===== src/rtl/song_sequencer_pkg.sv =====
// Shared definitions for the song sequencer: ROM entry layout, field widths and FSM states.
package song_defs;

  localparam int unsigned TYPE_BIT = 15;
  localparam int unsigned NOTE_MSB = 14;
  localparam int unsigned NOTE_LSB = 9;
  localparam int unsigned DUR_MSB  = 8;
  localparam int unsigned DUR_LSB  = 3;

  localparam logic TYPE_NOTE = 1'b0;
  localparam logic TYPE_ADV  = 1'b1;

  localparam int unsigned NOTE_W = 6;
  localparam int unsigned DUR_W  = 6;

  typedef enum logic [2:0] {
    StFetch,
    StData,
    StEmit,
    StWait,
    StDone
  } state_e;

endpackage


===== src/rtl/song_sequencer_if.sv =====
// Note-event bus from the sequencer to the voice distributor.
interface song_sequencer_if;

  logic                       load_new_note;
  logic [song_defs::NOTE_W-1:0] note_to_load;
  logic [song_defs::DUR_W-1:0]  duration_to_load;
  logic                       song_done;

  modport master (
    output load_new_note,
    output note_to_load,
    output duration_to_load,
    output song_done
  );

  modport slave (
    input load_new_note,
    input note_to_load,
    input duration_to_load,
    input song_done
  );

endinterface


===== src/rtl/song_sequencer.sv =====
// Walks the selected song in the ROM, issuing note-event pulses and beat-counted time advances.
module song_sequencer
  import song_defs::*;
#(
  parameter int unsigned IDX_W  = 5,
  parameter int unsigned SONG_W = 2
) (
  input  logic                    clk,
  input  logic                    reset,
  input  logic                    play,
  input  logic                    beat,
  input  logic [SONG_W-1:0]       song,
  song_sequencer_if.master        note_bus,
  output logic [SONG_W+IDX_W-1:0] rom_addr,
  input  logic [15:0]             rom_data
);

  localparam logic [IDX_W-1:0] IdxMax = {IDX_W{1'b1}};

  state_e              state_q, state_d;
  logic [IDX_W-1:0]    idx_q, idx_d;
  logic [DUR_W-1:0]    cnt_q, cnt_d;
  logic [SONG_W-1:0]   song_q;
  logic [NOTE_W-1:0]   note_q, note_d;
  logic [DUR_W-1:0]    dur_q, dur_d;

  logic                song_change;
  logic                last_idx;
  logic                entry_type;
  logic [NOTE_W-1:0]   entry_note;
  logic [DUR_W-1:0]    entry_dur;
  logic [2:0]          unused_entry_bits;

  assign song_change       = (song != song_q);
  assign last_idx          = (idx_q == IdxMax);
  assign entry_type        = rom_data[TYPE_BIT];
  assign entry_note        = rom_data[NOTE_MSB:NOTE_LSB];
  assign entry_dur         = rom_data[DUR_MSB:DUR_LSB];
  assign unused_entry_bits = rom_data[2:0];

  always_comb begin
    state_d = state_q;
    idx_d   = idx_q;
    cnt_d   = cnt_q;
    note_d  = note_q;
    dur_d   = dur_q;

    unique case (state_q)
      StFetch: begin
        if (play) state_d = StData;
      end
      StData: begin
        // DATA always completes so the entry read from ROM is never lost to a pause.
        if (entry_type == TYPE_NOTE) begin
          note_d  = entry_note;
          dur_d   = entry_dur;
          state_d = StEmit;
        end else if (entry_dur == '0) begin
          state_d = StDone;
        end else begin
          cnt_d   = entry_dur;
          state_d = StWait;
        end
      end
      StEmit: begin
        if (last_idx) begin
          state_d = StDone;
        end else begin
          idx_d   = idx_q + 1'b1;
          state_d = StFetch;
        end
      end
      StWait: begin
        if (play && beat) begin
          if (cnt_q == DUR_W'(1)) begin
            if (last_idx) begin
              state_d = StDone;
            end else begin
              idx_d   = idx_q + 1'b1;
              state_d = StFetch;
            end
          end
          cnt_d = cnt_q - 1'b1;
        end
      end
      StDone: begin
        state_d = StDone;
      end
      default: begin
        state_d = StFetch;
      end
    endcase

    if (song_change) begin
      state_d = StFetch;
      idx_d   = '0;
      cnt_d   = '0;
    end
  end

  always_ff @(posedge clk) begin
    if (reset) begin
      state_q <= StFetch;
      idx_q   <= '0;
      cnt_q   <= '0;
      song_q  <= song;
      note_q  <= '0;
      dur_q   <= '0;
    end else begin
      state_q <= state_d;
      idx_q   <= idx_d;
      cnt_q   <= cnt_d;
      song_q  <= song;
      note_q  <= note_d;
      dur_q   <= dur_d;
    end
  end

  // A song change seen during EMIT suppresses the pulse in that same cycle.
  assign note_bus.load_new_note    = (state_q == StEmit) && !song_change;
  assign note_bus.note_to_load     = note_q;
  assign note_bus.duration_to_load = dur_q;
  assign note_bus.song_done        = (state_q == StDone);
  assign rom_addr                  = {song_q, idx_q};

endmodule


===== src/flat_wrapper.sv =====
// flat-port wrapper written by rule: the top's interface ports become plain ports
module song_sequencer_flat import song_defs::*;
#(
  parameter int unsigned IDX_W  = 5,
  parameter int unsigned SONG_W = 2
)
  (clk, reset, play, beat, song, rom_addr, rom_data, note_bus_load_new_note, note_bus_note_to_load, note_bus_duration_to_load, note_bus_song_done);
  song_sequencer_if note_bus_i ();
  input  logic clk;
  input  logic reset;
  input  logic play;
  input  logic beat;
  input  logic [SONG_W-1:0] song;
  output logic [SONG_W+IDX_W-1:0] rom_addr;
  input  logic [15:0] rom_data;
  output wire logic [$bits(note_bus_i.load_new_note)-1:0] note_bus_load_new_note;
  output wire logic [$bits(note_bus_i.note_to_load)-1:0] note_bus_note_to_load;
  output wire logic [$bits(note_bus_i.duration_to_load)-1:0] note_bus_duration_to_load;
  output wire logic [$bits(note_bus_i.song_done)-1:0] note_bus_song_done;
  assign note_bus_load_new_note = note_bus_i.load_new_note;
  assign note_bus_note_to_load = note_bus_i.note_to_load;
  assign note_bus_duration_to_load = note_bus_i.duration_to_load;
  assign note_bus_song_done = note_bus_i.song_done;
  song_sequencer #(.IDX_W(IDX_W), .SONG_W(SONG_W)) u_core (.clk(clk), .reset(reset), .play(play), .beat(beat), .song(song), .note_bus(note_bus_i), .rom_addr(rom_addr), .rom_data(rom_data));
endmodule

===== config.mk =====
export PLATFORM = asap7
export DESIGN_NAME = song_sequencer_flat
export DESIGN_NICKNAME = d
export VERILOG_FILES = /design/src/rtl/song_sequencer_pkg.sv /design/src/rtl/song_sequencer_if.sv /design/src/rtl/song_sequencer.sv /design/src/flat_wrapper.sv
export SDC_FILE = /design/constraint.sdc
export NUM_CORES = 1
export LEC_CHECK = 0
export BUFFER_PORTS_ARGS = -buffer_cell BUFx3_ASAP7_75t_R
export CAP_MARGIN = 25
export CORE_MARGIN = 0.5
export CORE_UTILIZATION = 25
export CORNER = TC
export DETAILED_ROUTE_END_ITERATION = 8
export GPL_ROUTABILITY_DRIVEN = 0
export PLACE_DENSITY_LB_ADDON = 0.2
export SKIP_LAST_GASP = 1
export SLEW_MARGIN = 25
export SYNTH_ARGS = -nofsm -noshare
export SYNTH_HDL_FRONTEND = slang
export SYNTH_SLANG_ARGS = --single-unit

===== constraint.sdc =====
# times in ps, capacitances in fF
create_clock -name clk -period 595 [get_ports clk]
set_input_delay 178.5 -clock clk [delete_from_list [all_inputs] [get_ports clk]]
set_output_delay 178.5 -clock clk [all_outputs]
set_load 2 [all_outputs]

### After elaboration in Yosys (flattened, before gate mapping)

Cells that the tools add are included.

| storage, ports and cells | value |
|---|---|
| word-level logic and storage cells | 48 |
| output and inout bits | 21 |
| register bits after elaboration | 28 |

| operators by class | value |
|---|---|
| bitwise operators | 1 |
| muxes and demuxes | 15 |
| reductions and logical operators | 12 |
| add/sub/neg operators | 2 |
| eq/ne operators | 12 |

Operators with widths:

| operator | count |
|---|---|
| $mux W3 | 6 |
| $mux W6 | 3 |
| $mux W5 | 3 |
| $pmux W3 S5 | 1 |
| $pmux W6 S2 | 1 |
| $pmux W5 S2 | 1 |
| $eq A3 B2 Y1 const B | 2 |
| $eq A6 B1 Y1 const B | 1 |
| $logic_not A6 Y1 | 1 |
| $ne A2 B2 Y1 const B | 3 |
| $reduce_and A3 Y1 | 2 |
| $sub A6 B1 Y6 const B | 1 |
| $add A5 B1 Y5 const B | 1 |
| $eq A5 B5 Y1 const B | 1 |
| $ne A2 B1 Y1 const B | 2 |
| $reduce_and A4 Y1 | 1 |
| $reduce_bool A2 Y1 | 2 |
| $eq A3 B1 Y1 const B | 1 |
| $eq A3 B3 Y1 const B | 1 |
| $logic_not A3 Y1 | 1 |
| $logic_and A1 B1 Y1 | 2 |
| $ne A2 B2 Y1 | 1 |
| $reduce_and A2 Y1 | 1 |
| $reduce_or A2 Y1 | 1 |
| other kinds (2) | 2 |

### Depth between registers and ports, before layout

Gate-level depths: netlist of the first run.

| logic depth | value |
|---|---|
| word-level depth | 5 |
| gate-level depth with buffers | 7 |
| mapped depth without buffers | 5 |

### Worst setup path after synthesis of the first run

No wires, ideal clock.

| path | value |
|---|---|
| kind | input -> output |
| from | input port song[1] |
| to | output port note_bus_load_new_note |
| cell stages on the path | 2 |
| path buffers | 0 |
| path slack | 161.8 ps |
| data arrival time | 254.7 ps |
| cell sequence | XOR2x2 AND5x1 |

| between the ends | value |
|---|---|
| cells in the longest elaborated chain, start to end | 3 |

Ends and longest elaborated chain:

| what | line | text |
|---|---|---|
| start, declared | flat_wrapper.sv:13 | `input logic [SONG_W-1:0] song;` |
| $ne A2 B2 Y1 | song_sequencer.sv:34 | `assign song_change = (song != song_q);` |
| $logic_not A1 Y1 | song_sequencer.sv:120 | `assign note_bus.load_new_note = (state_q == StEmit) && !song_change;` |
| $logic_and A1 B1 Y1 | song_sequencer.sv:120 |  |
| end, declared | flat_wrapper.sv:16 | `output wire logic [$bits(note_bus_i.load_new_note)-1:0] note_bus_load_new_note;` |

Every way passes these cells.

### Final worst setup path of the first run

Ends and elaborated chain as after synthesis.

==> results of run 1 <==
[cell usage after synthesis, types with 3 or more instances]
cell and n:
AND3x1 10, BUFx2 6, NOR2x1 4, OA21x2 14
AO21x1 21, OR3x1 4, AND2x2 12, AND5x1 3
AND4x1 3, OA211x2 15, DFFHQNx1 28, INVx1 26
BUFx3 3
[cells in the final DEF (no fill, tap or decap)]
master | netlist | final
INVx3 | 0 | 1
INVx2 | 2 | 2
OAI22x1 | 1 | 1
XOR2x2 | 2 | 2
INVx1 | 26 | 26
OA22x2 | 1 | 1
OA211x2 | 15 | 15
OR3x2 | 1 | 1
BUFx3 | 3 | 39
XNOR2x1 | 1 | 1
DFFHQNx1 | 28 | 28
OA21x2 | 14 | 14
AND4x2 | 2 | 2
OR3x1 | 4 | 4
OR4x2 | 1 | 1
XNOR2x2 | 2 | 2
NOR2x1 | 4 | 4
OAI21x1 | 2 | 2
AO32x1 | 2 | 2
OR4x1 | 1 | 1
AO22x2 | 1 | 1
AND4x1 | 3 | 3
AO21x1 | 21 | 21
NAND2x1 | 2 | 2
BUFx2 | 6 | 3
AND3x1 | 10 | 10
OR5x1 | 1 | 1
AOI21x1 | 2 | 2
OR2x2 | 1 | 1
AND5x1 | 3 | 3
AND2x2 | 12 | 12
[worst max-delay path by stage]
stage	to	slack (ps)	depth (start not counted)
finish	note_bus_load_new_note	126	4
detailed placement	note_bus_load_new_note	126	4
floorplan	note_bus_load_new_note	162	2
global route	note_bus_load_new_note	123	4
CTS	note_bus_load_new_note	126	4
global placement	note_bus_load_new_note	126	4
[metal layers]
metal	wire [um]	vias to the layer above	share of wire [%]
M7	0	-	0
M6	0	0	0
M5	13	0	3.0
M4	31	17	7.1
M3	195	71	45
M2	198	854	45
M1	-	673	-
[registers in the layout (all words and copies together), names as in the netlist]
register and flops:
u_core.cnt_q 6, u_core.state_q 3, u_core.song_q 2, u_core.idx_q 5
u_core.note_bus.duration_to_load 6, u_core.note_bus.note_to_load 6
[per-stage QoR]
step	std cells	instance area, sq um	util [%]	total power, mW
finish	276	26.3	31.2	0.0959
global route	276	26.3	31.2	0.0993
CTS	276	26.3	31.2	0.0972
detailed placement	272	26.0	30.8	0.0748
global placement	272	26.0	30.8	0.0748
floorplan	174	21.3	-	0.0695
[layout make-up]
type / count / area share [%]
clock buffers: 3 / 0.832
clock inverters: 1 / 0.277
inverters: 28 / 4.77
multi-input cells: 109 / 42.5
flip-flops and latches: 28 / 31.1
well taps: 68 / 7.54
repair buffers: 39 / 13.0
[cells by family (layout without fill, tap and decap cells)]
family	after synthesis	in the layout
buf+inv	37	71
xor+xnor	5	5
flops	28	28
simple gates	45	45
compound gates	59	59
[power groups by stage]
stage          Sequential, mW  Clock (mW)  Combinational (mW)
6_report               0.0576      0.0238              0.0145
5_1_grt                0.0577      0.0262              0.0154
4_1_cts                0.0576      0.0249              0.0147
3_5_place_dp           0.0602           0              0.0146
3_3_place_gp           0.0602           0              0.0147
2_1_floorplan          0.0598           0             0.00978
[critical path, cell delays in order]
cell,delay (ps)
BUFx3,15
XOR2x2,33
AND5x1,42
BUFx3,21
==> metrics.txt, run 1 <==
status completed; DP Worst Slack 126 ps; clock latency on the worst-skew pair 53 ps; peak supply drop 779 uV; Synth area leader DFFHQNx1; Arrival @ worst endpoint 290 ps; syn nets 196; CP required 417 ps; R2R setup slack 289 ps; Final Cycle Share 78.8%; post-DR wirelength/cell 1.59 um; n_diodes 0; Final Critical Period 469 ps; worst hold path class reg -> reg; Clock Root Buffer BUFx2; ys async rst share 0%; H-tree lvl count 1; Worst Hold Path EP u_core.idx_q[1]; M4 Usage GRT 2.33%; GRT overflow 0; pwr/cell area 3650 nW/um^2; Finish-stage setup viols 0; M3 Use GR 10.4%; TritonCTS clock tree built; number of buffers added on ports 39; simple-gate share of the synthesized area 19.8%; Core ar. 84.3 sq um; Fillers 434; Rel. slew slack 64.5%; Register-to-Register Path Depth 5; Mean Syn Cell Area 0.122 sq um; largest family of logic cells by synthesized area compound AO/OA/AOI/OAI gates; synthesized flop and latch total 28; vias in the first global route 1636; area taken by multi-input logic gates 11.2 sq um; combinational power share 15.2%; Synth Warn # 1; chip height 10.2 um; gr usage total 5.56%; post-synthesis xor/xnor area fraction 3.83%; hold depth 2; crit-path max FO 2; Cell Rows 34; Clock Pin Slew Worst Setup and Hold Paths 50 ps; RSZ-0062 raised after global routing no; reg-to-reg startpoint u_core.state_q[0]; Top Usage Layer GRT M2; Post-DP HPWL 324 um; CP Launch Point song[1]; CTS Buf Count 3; register share of total power 60.0%; sequential share of the synthesized area 38.3%; Initial Utilization 25.3%; max_cap viols 0; HP Start u_core.idx_q[1]; final hold vios 0; Post-Syn Area 21.3 sq um; post-synthesis adder-cell area fraction 0%; via count 1615; net switching power 0.0252 mW; hold buffer count at cts 0; fmax 2130 MHz; Synth top area share 38.3%; hold_ws 72.3 ps; Initial DRC Count 17; Int Power 0.0707 mW; M2 Track Usage GR 12.9%; dominant cells by area after synthesis DFFHQNx1, AO21x1, OA211x2; Compound-Gate Fraction of Synth Area 28.9%; WL final 438 um; final worst slack 126 ps; Syn Inst Count 174; largest net degree at the start of global routing 17; area grow syn2layout 23.4%; Sw Share 26.3%; fin nets 231; Least-Margin Pin Slew 114 ps; Die X 10.2 um; final-report max-slew violation count 0; die area 105 sq um; kind of critical path in -> out; clock buffer depth 2; TNS Setup 0 ps; r2r endpoint u_core.cnt_q[4]; crit start category input pin; post-CTS setup buffers 0; drt pass-1 iters 2; Main synth FF type DFFHQNx1; I/O pin count 43; layout cell share with drive strength beyond 1 46.6%; vias per inst 5.85; FF/Latch Area 8.16 sq um; Leak 27.1 nW; Sink Count 28; cts repair resizes 0; Worst Clk Skew 4.68 ps; Clk network pwr share 24.8%; Distinct cells, synth 30; first-pass GRT wire length 727 um; crit end category primary output; Routed Antenna Nets 0; drt drc 0
No activity file was read; power rests on OpenSTA's default activity.
==> inputs of run 2 (changes only) <==
==> constraint.sdc (replaced) <==
# times in ps, capacitances in fF
create_clock -name clk -period 430 [get_ports clk]
set_input_delay 129 -clock clk [delete_from_list [all_inputs] [get_ports clk]]
set_output_delay 129 -clock clk [all_outputs]
set_load 2 [all_outputs]
==> metrics.txt, run 2 (synthesized netlist as in run 1, its figures left out) <==
crit end category primary output; I/O pin count 43; clock latency on the worst-skew pair 54 ps; Routed Antenna Nets 0; most frequent cells in the layout BUFx3, DFFHQNx1, INVx1; TNS Setup 0 ps; vias in the first global route 1558; CP cell instances BUFx3, XOR2x2, AND5x1, BUFx3; Post-DP HPWL 325 um; drt pass-1 iters 3; Fillers 440; Worst Clk Skew 6.60 ps; Cell Rows 34; Final Critical Period 370 ps; R2R setup slack 122 ps; reg-to-reg startpoint u_core.state_q[0]; clock buffer depth 2; cts repair resizes 0; WL final 443 um; Power Total 0.133 mW; Finish-stage setup viols 0; CTS Buf Count 3; Final Non-Filler Cells 276; n_diodes 0; Register-to-Register Path Depth 5; M2 Track Usage GR 12.8%; hold buffer count at cts 0; Rel. slew slack 65.0%; CP required 301 ps; slowest stage delay, CP 42 ps; fin nets 231; Arrival @ worst endpoint 241 ps; post-CTS setup buffers 0; largest net degree at the start of global routing 17; max_cap viols 0; M2 wire length 202 um; number of cells on the critical path 4; Die X 10.2 um; layout cell share with drive strength beyond 1 46.6%; Core ar. 84.3 sq um; RSZ-0062 raised after global routing no; Least-Margin Pin Slew 112 ps; pwr/cell area 5040 nW/um^2; FF/Latch Area 8.16 sq um; kind of critical path in -> out; final-report max-slew violation count 0; Initial DRC Count 23; area taken by multi-input logic gates 11.2 sq um; drt drc 0; Clock Pin Slew Worst Setup and Hold Paths 48 ps; Initial Utilization 25.3%; hold_ws 69.1 ps; GRT overflow 0; worst hold path class in -> reg; via count 1587; peak supply drop 1830 uV; Worst Path Buf+Inv 2; Leak 27.1 nW; M3 wire len 201 um; final hold vios 0; crit start category input pin; H-tree lvl count 1; vias per inst 5.75; CP max-delay cell AND5x1; HP Start song[1]; DR WL M4 28 um; fmax 2700 MHz; CP top delay family simple AND/OR/NAND/NOR gates; CP most frequent cell BUFx3; post-DR wirelength/cell 1.61 um; die area 105 sq um; TritonCTS clock tree built; Top Usage Layer GRT M2; gr usage total 5.45%; crit-path max FO 2; CP Launch Point song[1]; M4 Usage GRT 2.25%; leading cell type in the layout, fill and taps excluded BUFx3; first-pass GRT wire length 709 um; area grow syn2layout 23.4%; hold depth 1; chip height 10.2 um; Clock Root Buffer BUFx2; M3 Use GR 10.3%; Final Cycle Share 86.0%; status completed; cell total after placement 272; number of buffers added on ports 39; Sink Count 28
run 2: path summary, 6_finish.rpt:
check / to
setup / recovery: note_bus_load_new_note
hold / removal: u_core.song_q[1]
setup reg to reg: u_core.cnt_q[4]
hold reg to reg: u_core.idx_q[1]
run 2: metal layers:
| layer | share of wire (%) | up-vias |
|---|---|---|
| M6 | 0 | 0 |
| M4 | 6.3 | 17 |
| M1 | - | 673 |
| M3 | 45 | 63 |
| M7 | 0 | - |
| M2 | 46 | 834 |
| M5 | 2.5 | 0 |
run 2: through the flow:
stage / util, % / area, sq um / setup slack (ps)
final: 31.2 / 26.3 / 60.3
after global routing: 31.2 / 26.3 / 51.0
after CTS: 31.2 / 26.3 / 59.3
after detailed placement: 30.8 / 26.0 / 59.6
after global placement: 30.8 / 26.0 / 60.0
after floorplan: - / 21.3 / 95.8
run 2: cell type report:
| class | instances | area share, % |
|---|---|---|
| Clock buffer | 3 | 0.832 |
| Clock inverter | 1 | 0.277 |
| Inverter | 28 | 4.77 |
| Multi-Input combinational cell | 109 | 42.5 |
| Sequential cell | 28 | 31.1 |
| Tap cell | 68 | 7.54 |
| Timing Repair Buffer | 39 | 13.0 |
run 2: worst reg2reg max path, stage by stage (launching register included):
cell and delay, ps:
DFFHQNx1 89, INVx1 37, AND3x1 75, AND5x1 56
AO21x1 18, AO22x2 21
run 2: power by group:
group          switching [mW]  total (mW)  internal, mW
clock                  0.0245      0.0328       0.00833
sequential            0.00118      0.0797        0.0785
combinational         0.00909      0.0201        0.0110
total                  0.0347       0.133        0.0978
==> inputs of run 3 (changes only) <==
--- a/config.mk
+++ b/config.mk
@@ -5,7 +5,7 @@
 export SDC_FILE = /design/constraint.sdc
 export NUM_CORES = 1
 export LEC_CHECK = 0
-export BUFFER_PORTS_ARGS = -buffer_cell BUFx3_ASAP7_75t_R
+export BUFFER_PORTS_ARGS = -buffer_cell BUFx2_ASAP7_75t_R
 export CAP_MARGIN = 25
 export CORE_MARGIN = 0.5
 export CORE_UTILIZATION = 25
==> metrics.txt, run 3 (synthesized netlist as in run 1, its figures left out) <==
GRT overflow 0; placed cell area 25.4 sq um; CP most frequent cell BUFx2; crit start category input pin; Post-DP HPWL 318 um; fin nets 231; cell total after placement 272; H-tree lvl count 1; hold_ws 71.4 ps; kind of critical path in -> out; Core ar. 84.3 sq um; drt pass-1 iters 2; CP cell instances BUFx2, XOR2x2, AND5x1, BUFx2; vias in the first global route 1626; Die X 10.2 um; Routed Antenna Nets 0; crit-path max FO 2; RSZ-0062 raised after global routing no; crit end category primary output; Sink Count 28; Arrival @ worst endpoint 245 ps; Least-Margin Pin Slew 111 ps; clock latency on the worst-skew pair 55 ps; CP top delay family simple AND/OR/NAND/NOR gates; peak supply drop 1450 uV; DR WL M4 27 um; Clock Root Buffer BUFx2; cts repair resizes 0; TNS Setup 0 ps; max_cap viols 0; Final Non-Filler Cells 276; Final Cell Area 25.7 sq um; vias per inst 5.98; post-DR wirelength/cell 1.58 um; Worst Clk Skew 6.28 ps; Worst Path Buf+Inv 2; n_diodes 0; via count 1650; CTS Buf Count 3; status completed; CP required 301 ps; Rel. slew slack 65.3%; leading cell type in the layout, fill and taps excluded BUFx2; Final Cycle Share 87.0%; drt drc 0; most frequent cells in the layout BUFx2, DFFHQNx1, INVx1; TritonCTS clock tree built; max layer used M5; Clock Pin Slew Worst Setup and Hold Paths 52 ps; largest net degree at the start of global routing 17; area grow syn2layout 20.7%; Initial DRC Count 33; CP max-delay cell AND5x1; M2 wire length 198 um; Final Critical Period 374 ps; M3 wire len 198 um; gr usage total 5.41%; fmax 2670 MHz; I/O pin count 43; Finish-stage setup viols 0; post-CTS setup buffers 0; slowest stage delay, CP 41 ps; clock buffer depth 2; pwr/cell area 5130 nW/um^2; Initial Utilization 25.3%; Cell Rows 34; first-pass GRT wire length 718 um; number of buffers added on ports 39; Leak 25.2 nW; hold buffer count at cts 0; final hold vios 0; Layout Utilization 30.5%; final-report max-slew violation count 0; die area 105 sq um; layout cell share with drive strength beyond 1 46.6%; WL final 437 um; Fillers 450; worst hold path class in -> reg; chip height 10.2 um
run 3: cell count changes in the layout (fill, tap and decap cells not counted):
cell	change
BUFx2	+39
BUFx3	-39
run 3: layer usage:
metal	up-vias	GRT usage, %
M1	673	-
M2	877	13.2
M3	83	10.0
M4	17	1.69
M5	0	1.41
M6	0	0
M7	-	0
run 3: cell type report:
| type | count | area, sq um | area share, % |
|---|---|---|---|
| multi-input cells | 109 | 11.2 | 43.5 |
| flip-flops and latches | 28 | 8.16 | 31.7 |
| repair buffers | 39 | 2.84 | 11.1 |
| well taps | 68 | 1.98 | 7.71 |
| inverters | 28 | 1.25 | 4.88 |
| clock buffers | 3 | 0.219 | 0.850 |
| clock inverters | 1 | 0.0729 | 0.283 |
run 3: metrics by stage:
step                setup slack [ps]  power, mW
floorplan                       95.8     0.0962
global placement                56.0      0.102
detailed placement              55.2      0.102
CTS                             54.9      0.133
global route                    50.5      0.136
finish                          55.8      0.132
run 3: power breakdown:
group	internal [mW]	switching, mW	leakage, nW
sequential	0.0785	0.00117	6.16
clock	0.00835	0.0252	0.281
combinational	0.00950	0.00906	18.8
run 3: path summary, 6_finish.rpt:
| kind | slack [ps] | from | depth (start not counted) | end |
|---|---|---|---|---|
| max | 56 | song[1] | 4 | note_bus_load_new_note |
| min | 71 | song[0] | 1 | u_core.song_q[0] |
| max reg2reg | 125 | u_core.state_q[0] | 4 | u_core.note_bus.note_to_load[5] |
| min reg2reg | 72 | u_core.idx_q[1] | 2 | u_core.idx_q[1] |
